`config.mk`:
```
export PLATFORM = asap7
export DESIGN_NAME = dcm_phase_ctrl
export DESIGN_NICKNAME = d
export VERILOG_FILES = /design/src/rtl/clock_pkg.sv /design/src/rtl/ps_timeout_counter.sv /design/src/rtl/dcm_phase_ctrl.sv
export SDC_FILE = /design/constraint.sdc
export NUM_CORES = 1
export LEC_CHECK = 0
export BUFFER_PORTS_ARGS = -buffer_cell BUFx2_ASAP7_75t_R
export CAP_MARGIN = 30
export CORE_MARGIN = 2
export CORE_UTILIZATION = 40
export CORNER = TC
export DETAILED_ROUTE_END_ITERATION = 10
export SETUP_SLACK_MARGIN = 20.0
export SLEW_MARGIN = 5
export SYNTH_ARGS = -nofsm -noshare
export SYNTH_HDL_FRONTEND = slang
export SYNTH_SLANG_ARGS = --single-unit
```
`constraint.sdc`:
```
# times in ps, capacitances in fF
create_clock -name clk_48 -period 440 [get_ports clk_48]
set_input_delay 22 -clock clk_48 [delete_from_list [all_inputs] [get_ports clk_48]]
set_output_delay 22 -clock clk_48 [all_outputs]
set_load 1 [all_outputs]
```
`src/rtl/clock_pkg.sv`:
```
// Shared clocking constants: phase width, DRAM DCM phase window and
// the phase-shift controller state encoding.
package clock_pkg;

   localparam int PHASE_W        = 9;
   localparam int DRAM_PHASE_MIN = -255;
   localparam int DRAM_PHASE_MAX = 255;
   localparam int PS_TIMEOUT     = 1023;

   localparam logic [1:0] ENC_UNLOCKED = 2'd0;
   localparam logic [1:0] ENC_IDLE     = 2'd1;
   localparam logic [1:0] ENC_STEP     = 2'd2;
   localparam logic [1:0] ENC_WAIT     = 2'd3;

   typedef enum logic [1:0] {
      S_UNLOCKED = ENC_UNLOCKED,
      S_IDLE     = ENC_IDLE,
      S_STEP     = ENC_STEP,
      S_WAIT     = ENC_WAIT
   } state_t;

endpackage

```
`src/rtl/ps_timeout_counter.sv`:
```
// Saturating cycle counter bounding the wait for PSDONE after one PSEN pulse.
module ps_timeout_counter #(
   parameter int TIMEOUT = 1023
) (
   input  logic clk_48,
   input  logic rst,
   input  logic clear,
   input  logic enable,
   output logic expired
);

   localparam int               CNT_W   = $clog2(TIMEOUT + 1);
   localparam logic [CNT_W-1:0] CNT_MAX = CNT_W'(TIMEOUT);

   logic [CNT_W-1:0] count_reg;

   always_ff @(posedge clk_48) begin
      if (rst || clear) begin
         count_reg <= '0;
      end else if (enable && (count_reg != CNT_MAX)) begin
         count_reg <= count_reg + 1'b1;
      end
   end

   assign expired = (count_reg == CNT_MAX);

endmodule

```
`src/rtl/dcm_phase_ctrl.sv`:
```
// Walks a DCM_SP variable phase shift toward a clamped signed target,
// one PSEN step at a time, tracking the applied offset.
module dcm_phase_ctrl #(
   parameter int PHASE_W   = clock_pkg::PHASE_W,
   parameter int PHASE_MIN = clock_pkg::DRAM_PHASE_MIN,
   parameter int PHASE_MAX = clock_pkg::DRAM_PHASE_MAX,
   parameter int TIMEOUT   = clock_pkg::PS_TIMEOUT
) (
   input  logic                      clk_48,
   input  logic                      rst,
   input  logic                      dcm_locked,
   input  logic                      dcm_ps_ovf,
   input  logic signed [PHASE_W-1:0] target,
   input  logic                      target_valid,
   output logic                      target_ready,
   output logic                      psen,
   output logic                      psincdec,
   input  logic                      psdone,
   output logic signed [PHASE_W-1:0] phase,
   output logic                      busy,
   output logic                      done,
   output logic                      error
);

   import clock_pkg::*;

   localparam logic signed [PHASE_W-1:0] MIN_V = PHASE_W'(PHASE_MIN);
   localparam logic signed [PHASE_W-1:0] MAX_V = PHASE_W'(PHASE_MAX);
   localparam logic signed [PHASE_W-1:0] ONE   = PHASE_W'(1);

   state_t                    state_reg, state_next;
   logic signed [PHASE_W-1:0] phase_reg, phase_next;
   logic signed [PHASE_W-1:0] goal_reg, goal_next;
   logic signed [PHASE_W-1:0] clamped, stepped;
   logic                      psincdec_reg, psincdec_next;
   logic                      psen_reg, psen_next;
   logic                      done_reg, done_next;
   logic                      error_reg, error_next;
   logic                      ready_reg, ready_next;
   logic                      accept, cnt_clear, cnt_en, cnt_expired;

   ps_timeout_counter #(
      .TIMEOUT(TIMEOUT)
   ) u_timeout (
      .clk_48 (clk_48),
      .rst    (rst),
      .clear  (cnt_clear),
      .enable (cnt_en),
      .expired(cnt_expired)
   );

   always_comb begin
      if (target < MIN_V) begin
         clamped = MIN_V;
      end else if (target > MAX_V) begin
         clamped = MAX_V;
      end else begin
         clamped = target;
      end
   end

   assign stepped = psincdec_reg ? (phase_reg + ONE) : (phase_reg - ONE);
   assign accept  = (state_reg == S_IDLE) && target_valid && ready_reg && dcm_locked;

   always_comb begin
      state_next    = state_reg;
      phase_next    = phase_reg;
      goal_next     = goal_reg;
      psincdec_next = psincdec_reg;
      done_next     = 1'b0;
      error_next    = error_reg;
      cnt_clear     = 1'b0;
      cnt_en        = 1'b0;

      case (state_reg)
         S_UNLOCKED: begin
            // A DCM reset restores zero offset, so the tracked phase follows.
            phase_next = '0;
            if (dcm_locked) begin
               state_next = S_IDLE;
            end
         end
         S_IDLE: begin
            if (accept) begin
               goal_next  = clamped;
               error_next = 1'b0;
               if (clamped == phase_reg) begin
                  done_next = 1'b1;
               end else begin
                  state_next    = S_STEP;
                  psincdec_next = (clamped > phase_reg);
               end
            end
         end
         S_STEP: begin
            cnt_clear  = 1'b1;
            state_next = S_WAIT;
         end
         S_WAIT: begin
            cnt_en = 1'b1;
            if (psdone) begin
               if (dcm_ps_ovf) begin
                  error_next = 1'b1;
                  state_next = S_IDLE;
               end else begin
                  phase_next = stepped;
                  if (stepped == goal_reg) begin
                     done_next  = 1'b1;
                     state_next = S_IDLE;
                  end else begin
                     state_next = S_STEP;
                  end
               end
            end else if (cnt_expired) begin
               // Offset is unknown now; upstream must reset the DCM.
               error_next = 1'b1;
               phase_next = '0;
               state_next = S_UNLOCKED;
            end
         end
         default: begin
            state_next = S_UNLOCKED;
         end
      endcase

      if (!dcm_locked) begin
         state_next = S_UNLOCKED;
         phase_next = '0;
         done_next  = 1'b0;
         error_next = error_reg;
      end

      psen_next  = (state_next == S_STEP);
      ready_next = (state_next == S_IDLE) && !accept;
   end

   always_ff @(posedge clk_48) begin
      if (rst) begin
         state_reg    <= S_UNLOCKED;
         phase_reg    <= '0;
         goal_reg     <= '0;
         psincdec_reg <= 1'b0;
         psen_reg     <= 1'b0;
         done_reg     <= 1'b0;
         error_reg    <= 1'b0;
         ready_reg    <= 1'b0;
      end else begin
         state_reg    <= state_next;
         phase_reg    <= phase_next;
         goal_reg     <= goal_next;
         psincdec_reg <= psincdec_next;
         psen_reg     <= psen_next;
         done_reg     <= done_next;
         error_reg    <= error_next;
         ready_reg    <= ready_next;
      end
   end

   assign target_ready = ready_reg;
   assign psen         = psen_reg;
   assign psincdec     = psincdec_reg;
   assign phase        = phase_reg;
   assign busy         = (state_reg == S_STEP) || (state_reg == S_WAIT);
   assign done         = done_reg;
   assign error        = error_reg;

endmodule

```
==> impl_metrics.toml, run 1 <==
[timing]
achievable-frequency_mhz = 2440
report.final.hold_viol_count = 0
setup_slack_ps = 30.4
slew_violations = 0
finalWorstPathRequiredPeriod_ps = 410
timing.final.setup_violations = 0
grt_setup_unrepaired = "false"
tightestPinTransition_ps = 107
finClkSkew_ps = 5.35
slew-limit-headroom = 0.665
final.setup.tns_ps = 0
layout_worst_path_cycle_share = 0.931
hold_ws_ps = 5.33

[die]
pin_count = 30
core-area_um2 = 91.9
initial_core_util = 0.418
die_height_um = 13.8
num_rows = 35
dieArea_um2 = 190
die_w_um = 13.8

[detailed_routing]
drt_first_iter_violations = 65
detail_route.wirelength_um = 786
route.detailed.wl_per_inst_um = 1.86
m4WireLength_um = 58
drcViolationCount = 0
firstDrtPassIters = 3
routed_via_density = 6.83
wire_length_on_m2_um = 321
route.vias.total = 2888
antenna_left = 0
routed_length_on_m3_um = 388

[synthesis]
synth.yosys.seq_area_share = 0.266
postSynthNetCount = 332
yosys.area_share.adder = 0.00874
synth_area_um2 = 38.4
synthesis_warning_total = 1
synthTopCellsByCount = "DFFHQNx1 (35), INVx1 (35), NAND2x1 (25)"
synth-seq-cells = 35
synthCells = 316
synth_area_leaders = "DFFHQNx1 (27%), NAND2x1 (5.7%), OA211x2 (5.2%)"
yosys.area_share.simple = 0.327
synth_flop_cell = "DFFHQNx1"
post_synth_xor_area_fraction = 0.0927
syn-mean-instance-area_um2 = 0.121
synthesized_area_fraction_occupied_by_ao_oa_aoi_and_oai_cells = 0.215
ys_async_sr_fraction = 0
synth_largest_area_cell = "DFFHQNx1"
synth_top_cell_area_share = 0.266
synth_cell_types = 39
synth_comb_area_leader = "simple AND/OR/NAND/NOR gates"

[cells_and_area]
utilization = 0.467
diodes = 0
post_route_cells_drive_above_1_share = 0.405
layout-area-overhead-vs-synth_pct = 11.9
design.final.nets = 368
largest_reg_flops = 10

[clock_network]
ctsRootBufferMaster = "BUFx2"
insertion_delay_ps = 54
cts_bufs_inserted = 5
tritoncts = "done"
cts.clk_slew.worst_paths_ps = 38
cts_max_level = 2
post_cts_resize_count = 0
cts_num_sinks = 35
cts_buffer_depth = 2

[power]
power.ir.vdd_worst_mv = 1.23
pwr-share-clk = 0.345
p_comb_frac = 0.106
netSwitchingPower_uw = 46.8
total_leakage_power_uw = 0.0425
power_density_nw_per_um2 = 4030
power_frac_seq = 0.548
power.internal_uw = 126
sw_frac_of_total = 0.270

[global_routing]
grt_use_total = 0.0497
grt_pass1_vias = 2705
grt_max_degree = 21
grt_pass1_wl_um = 1280
globalRouteOverflowTotal = 0

[min_path]
hold-path-cell-count = 3
timing.hold.worst.class = "primary input to flop"
min_to = "done"
min-delay-start = "dcm_locked"

[placed_design]
post-dp-hpwl_um = 621
dp_slack_ps = 33.4
finalWeightedCongestion = 0.542
io_buffers = 29

[status]
outcome = "finished, final reports clean"

[worst_setup_path]
worst-path-max-fanout = 5
worst-r2r-setup-slack_ps = 30
critPathCaptureType = "flop"
worst_r2r_endpoint = "done"
startpoint_type_of_the_worst_setup_path = "flop"
worst_r2r_startpoint = "phase[0]"
r2r.worst_path.cells = 10
worst-setup-path-type = "flop to flop"
critPathArrivalTime_ps = 452
cp.required_ps = 482

[flow_run]
max-cap-violations = 0
[worst max-delay path, cell delays in order (launching register included)]
cell and delay [ps]:
DFFHQNx1 61, INVx1 19, FAx1 53, XNOR2x2 47
XNOR2x2 33, AND4x1 32, OA211x2 28, AND5x2 40
AND2x4 24, AO32x1 24, AND4x2 35
[layer usage]
layer,vias to the layer above,share of wire,global-route usage
M1,1165,-,-
M2,1568,0.41,0.108
M3,136,0.49,0.104
M4,19,0.074,0.0158
M5,0,0.023,0.0115
M6,0,0,0
M7,-,0,0
[through the flow]
| step | cell area [um^2] | power, uW | cells |
|---|---|---|---|
| floorplan | 38.4 | 111 | 316 |
| global placement | 41.5 | 116 | 405 |
| detailed placement | 41.5 | 116 | 405 |
| CTS | 42.9 | 173 | 423 |
| global route | 42.9 | 177 | 423 |
| finish | 42.9 | 173 | 423 |
[final cells by class]
| class | count | area, um^2 |
|---|---|---|
| inverter | 38 | 1.71 |
| timing repair buffer | 47 | 3.54 |
| tap | 70 | 2.04 |
| clock buffer | 6 | 0.569 |
| multi-input combinational | 225 | 24.7 |
| sequential | 35 | 10.2 |
| fill | 482 | 48.9 |
| clock inverter | 2 | 0.175 |
[how the worst max path moves through the flow]
stage	startpoint	to	slack, ps	cells after the start
floorplan	phase[0]	done	21	10
global placement	phase[0]	done	36	10
detailed placement	phase[0]	done	33	10
CTS	phase[0]	done	31	10
global route	phase[0]	done	21	10
finish	phase[0]	done	30	10
[placed cells by master (no fill, tap or decap), types with 7 or more instances in the layout]
master / netlist / routed
BUFx2: 9 / 44
INVx1: 35 / 35
DFFHQNx1: 35 / 35
NAND2x1: 25 / 25
AND2x2: 20 / 20
OA211x2: 17 / 17
NOR2x1: 16 / 16
AND3x1: 14 / 14
AO21x1: 13 / 13
OA21x2: 12 / 12
XNOR2x2: 12 / 12
OR4x1: 11 / 11
OR3x1: 9 / 9
OR2x2: 9 / 9
XOR2x2: 8 / 8
AND4x1: 8 / 8
BUFx3: 3 / 8
OAI21x1: 7 / 7
AOI21x1: 7 / 7
[cell families after synthesis]
| family | after synthesis |
|---|---|
| buf+inv | 56 |
| flops | 35 |
| compound gates | 71 |
| fa+ha+maj | 2 |
| simple gates | 130 |
| xor+xnor | 22 |
[what timing repair did]
action                    CTS  global route
hold endpoints to repair   10             0
setup buffers               0             0
hold buffers               10             0
[power by group through the flow]
stage	combinational (uW)	clock [uW]	sequential, uW
2_1_floorplan	12.2	0	99.1
3_3_place_gp	16.9	0	99.2
3_5_place_dp	16.9	0	99.2
4_1_cts	18.4	60.0	94.9
5_1_grt	19.3	62.7	94.9
6_report	18.4	59.7	94.9
(Power assumes the default switching activity.)
==> run 2, diff against run 1 <==
--- a/config.mk
+++ b/config.mk
@@ -12,4 +12,5 @@
 export CORNER = TC
 export DETAILED_ROUTE_END_ITERATION = 10
+export GPL_ROUTABILITY_DRIVEN = 0
 export SETUP_SLACK_MARGIN = 20.0
 export SLEW_MARGIN = 5
==> constraint.sdc (replaced) <==
# times in ps, capacitances in fF
create_clock -name clk_48 -period 467 [get_ports clk_48]
set_input_delay 23.35 -clock clk_48 [delete_from_list [all_inputs] [get_ports clk_48]]
set_output_delay 23.35 -clock clk_48 [all_outputs]
set_load 10 [all_outputs]
==> run 2 against run 1 <==
  * Worst setup slack gained 23 ps
  * Sequential share of layout area is 0.26 points lower
  * Critical path depth stayed put
  * First-iteration DRC count fell by 9.2%
  * Critical path type unchanged
==> impl_metrics.toml, run 2 (synthesis results as in run 1) <==
[cells_and_area]
post_route_cells_drive_above_1_share = 0.406
final_cell_mix = "BUFx2 (44), DFFHQNx1 (35), INVx1 (33), NAND2x1 (25), AND2x2 (20)"
design.final.nets = 365
largest_reg_flops = 10
leading_cell_type_in_the_layout_fill_and_taps_excluded = "BUFx2"
layout.filler_cells = 506
layout-area-overhead-vs-synth_pct = 13.1
diodes = 0

[timing]
finClkSkew_ps = 4.61
final.setup.tns_ps = 0
timing.final.setup_violations = 0
setup_slack_ps = 53.4
report.final.hold_viol_count = 0
finalWorstPathRequiredPeriod_ps = 414
slew-limit-headroom = 0.608
achievable-frequency_mhz = 2420
hold_ws_ps = 8.86
slew_violations = 0
tightestPinTransition_ps = 126
grt_setup_unrepaired = "false"
layout_worst_path_cycle_share = 0.886

[power]
total_leakage_power_uw = 0.0432
power.ir.vdd_worst_mv = 1.62
power_density_nw_per_um2 = 4690

[min_path]
min_to = "done"
min-delay-start = "dcm_locked"
hold-path-cell-count = 3
timing.hold.worst.class = "primary input to flop"

[die]
die_height_um = 13.8
core-area_um2 = 91.9
dieArea_um2 = 190
pin_count = 30
num_rows = 35
initial_core_util = 0.418
die_w_um = 13.8

[detailed_routing]
drt_first_iter_violations = 59
firstDrtPassIters = 2
route.vias.total = 2901
routed_via_density = 6.91
antenna_left = 0
detail_route.wirelength_um = 793
route.detailed.wl_per_inst_um = 1.89
drcViolationCount = 0

[global_routing]
grt_pass1_wl_um = 1260
grt_max_degree = 21
grt_use_total = 0.0496
grt_pass1_vias = 2621
globalRouteOverflowTotal = 0

[clock_network]
ctsRootBufferMaster = "BUFx2"
cts.clk_slew.worst_paths_ps = 36
cts_num_sinks = 35
cts_bufs_inserted = 5
cts_max_level = 2
post_cts_resize_count = 0
cts_buffer_depth = 2
tritoncts = "done"
cts_post_setup_buffers_inserted = 0
insertion_delay_ps = 54

[worst_setup_path]
critPathCaptureType = "flop"
worst-setup-path-type = "flop to flop"
worst-path-max-fanout = 5
worst-r2r-setup-slack_ps = 53
cp.required_ps = 508
r2r.worst_path.cells = 10
worst_r2r_endpoint = "done"
startpoint_type_of_the_worst_setup_path = "flop"
critPathArrivalTime_ps = 455
worst_r2r_startpoint = "phase[0]"

[placed_design]
io_buffers = 29
dp_slack_ps = 56.7
post-dp-hpwl_um = 608

[status]
outcome = "finished, final reports clean"

[flow_run]
max-cap-violations = 0
==> run 2: changes by cell type in the layout (fill, tap and decap cells not counted), sizes merged <==
cell,delta
INV,-2
BUF,-1
==> run 2: how the worst max path moves through the flow <==
stage / from / end / slack (ps) / cells after the start
after global routing: phase[0] / done / 44 / 10
final: phase[0] / done / 53 / 10
after global placement: phase[0] / done / 61 / 10
after CTS: phase[0] / done / 55 / 10
after detailed placement: phase[0] / done / 57 / 10
after floorplan: phase[0] / done / 32 / 10
==> run 2: final cells by class <==
cell class,count,area (um^2),area share
multi-input cells,225,24.7,0.569
clock buffers,8,1.44,0.0333
inverters,38,1.74,0.0400
well taps,70,2.04,0.0470
flip-flops and latches,35,10.2,0.235
repair buffers,44,3.28,0.0756
==> run 2: where the power goes <==
group | internal (uW) | switching, uW | total (uW)
Sequential | 88.6 | 0.819 | 89.4
Clock | 62.2 | 33.7 | 95.9
Combinational | 8.14 | 9.92 | 18.1
Total | 159 | 44.5 | 203
==> run 2: through the flow <==
stage / power, uW / util / cells / instance area [um^2]
after global placement: 110 / 0.449 / 402 / 41.2
final: 203 / 0.472 / 420 / 43.4
after global routing: 208 / 0.472 / 420 / 43.4
after detailed placement: 110 / 0.449 / 402 / 41.2
after floorplan: 106 / - / 316 / 38.4
after CTS: 203 / 0.469 / 416 / 43.1
==> run 2: layer usage <==
metal	vias to the layer above	routed length, um	track usage	share of wire
M7	-	0	0	0
M2	1608	336	0.112	0.42
M3	111	382	0.0995	0.48
M1	1160	-	-	-
M5	0	17	0.0111	0.021
M6	0	0	0	0
M4	22	55	0.0172	0.069
==> run 2: what timing repair did <==
action,4_1_cts,5_1_grt
setup endpoints to repair,0,0
hold endpoints to repair,6,4
hold buffers,6,4
==> run 2: critical path, stage by stage (launching register included) <==
cell,delay [ps]
DFFHQNx1,64
INVx2,20
FAx1,54
XNOR2x2,48
XNOR2x2,34
AND4x1,31
OA211x2,27
AND5x2,40
AND2x4,23
AO32x1,24
AND4x2,35
==> run 3, diff against run 2 <==
- ABC_CLOCK_PERIOD_IN_PS: default -> 351
- clock period: 467 -> 351 ps (I/O delays scaled with it)
==> run 3 against run 2 <==
  * Wire length up 6.1%
  * Global-route usage up 0.30 points
  * Final area up 9.8%
  * Critical path depth up 1
  * Maximum frequency up 7.0%
  * Worst setup slack worse by 89 ps
  * Flip-flop and latch count unchanged
  * The flow now finishes with violations (setup timing)
  * First-iteration DRC count up 27%
  * Register-to-register slack worse by 89 ps
  * Critical path type unchanged
  * Non-clock buffer count up 45
  * Sequential power up 33%
  * Worst hold slack worse by 6.2 ps
==> impl_metrics.toml, run 3 (synthesis results as in run 1) <==
[status]
outcome = "finished, violations left"
failing_checks = "setup timing"

[detailed_routing]
route.vias.total = 3053
route.detailed.wl_per_inst_um = 1.81
firstDrtPassIters = 2
detail_route.wirelength_um = 841
routed_via_density = 6.57
drcViolationCount = 0
antenna_left = 0
drt_first_iter_violations = 75

[timing]
timing.final.setup_violations = 5
report.final.hold_viol_count = 0
setup_slack_ps = -35.6
finClkSkew_ps = 5.39
grt_setup_unrepaired = "true"
slew_violations = 0
achievable-frequency_mhz = 2590
finalWorstPathRequiredPeriod_ps = 387
tightestPinTransition_ps = 93.2
layout_worst_path_cycle_share = 1.10
slew-limit-headroom = 0.709

[die]
dieArea_um2 = 190
num_rows = 35
die_height_um = 13.8
core-area_um2 = 91.9
initial_core_util = 0.418
die_w_um = 13.8
pin_count = 30

[clock_network]
cts_buffer_depth = 2
cts_bufs_inserted = 5
ctsRootBufferMaster = "BUFx2"
cts_num_sinks = 35
tritoncts = "done"
insertion_delay_ps = 55
cts.clk_slew.worst_paths_ps = 38
cts_max_level = 2

[cells_and_area]
leading_cell_type_in_the_layout_fill_and_taps_excluded = "BUFx3"
finish.cell_count_without_fillers = 465
layout-area-overhead-vs-synth_pct = 24.2
layout.filler_cells = 505
final_cell_mix = "BUFx3 (47), BUFx2 (44), DFFHQNx1 (35), INVx1 (33), NAND2x1 (24)"
largest_reg_flops = 10
design.final.nets = 410
post_route_cells_drive_above_1_share = 0.481
diodes = 0

[global_routing]
grt_pass1_vias = 2862
grt_use_total = 0.0526
globalRouteOverflowTotal = 0
grt_max_degree = 19
grt_pass1_wl_um = 1350

[power]
total_leakage_power_uw = 0.0533
power.ir.vdd_worst_mv = 2.25
power_density_nw_per_um2 = 5710
power_total_uw = 272

[worst_setup_path]
cp.required_ps = 393
critPathArrivalTime_ps = 429
critPathCaptureType = "flop"
startpoint_type_of_the_worst_setup_path = "flop"
worst-setup-path-type = "flop to flop"
worst-path-max-fanout = 5

[placed_design]
placedCellCount = 439
post-dp-hpwl_um = 657
io_buffers = 29

[min_path]
timing.hold.worst.class = "primary input to flop"

[flow_run]
max-cap-violations = 0
-- run 3: cell types whose count changed in the layout (fill, tap and decap cells not counted), sizes merged --
cell  previous run  this run
BUF             52        97
-- run 3: final timing paths --
| check | start | to | depth (start not counted) | slack (ps) |
|---|---|---|---|---|
| worst max-delay path | phase[1] | done | 11 | -36 |
| worst min-delay path | dcm_locked | done | 3 | 3 |
| worst max register to register | phase[1] | done | 11 | -36 |
| worst min register to register | u_timeout.count_reg[6] | u_timeout.count_reg[6] | 2 | 66 |
-- run 3: cell type report --
class / instances / area (um^2) / share of cell area
multi-input combinational: 225 / 24.8 / 0.520
sequential: 35 / 10.2 / 0.214
timing repair buffer: 89 / 7.39 / 0.155
tap: 70 / 2.04 / 0.0429
inverter: 38 / 1.78 / 0.0373
clock buffer: 8 / 1.44 / 0.0303
-- run 3: through the flow --
stage               TNS [ps]   util  instance area, um^2  worst slack [ps]  hold WS (ps)
floorplan               -219      -                 38.4             -69.8          12.3
finish                 -91.9  0.519                 47.6             -35.6          2.69
global route            -137  0.519                 47.6             -43.1        0.0788
detailed placement      -122  0.485                 44.6             -39.9          38.3
CTS                     -105  0.511                 46.9             -37.8         0.729
global placement        -111  0.485                 44.6             -38.0          37.8
-- run 3: power by group --
part           total (uW)  internal, uW  switching, uW
registers             119           118           1.10
clock network         128          82.7           45.4
logic                25.2          11.7           13.5
total                 272           212           59.9
-- run 3: per-layer routing --
layer,GRT usage,vias up,routed length [um]
M5,0.0109,0,16
M4,0.0185,23,51
M1,-,1250,-
M3,0.112,109,429
M2,0.112,1671,344
M6,0,0,0
M7,0,-,0
-- run 3: repair_timing --
action,CTS,global route
pin swaps,7,2
gates resized for setup,1,4
hold endpoints to repair,10,0
hold buffers,10,0
setup buffers,2,6
endpoints found under the setup margin,5,10
-- run 3: critical path, cell delays in order (launching register included) --
cell and delay, ps:
DFFHQNx1 69, INVx4 13, FAx1 17, BUFx3 28, OR4x2 52, NAND2x1 15, AND3x1 28, OA31x2 27
AND5x2 44, AND2x4 22, AO32x1 23, AND4x2 34
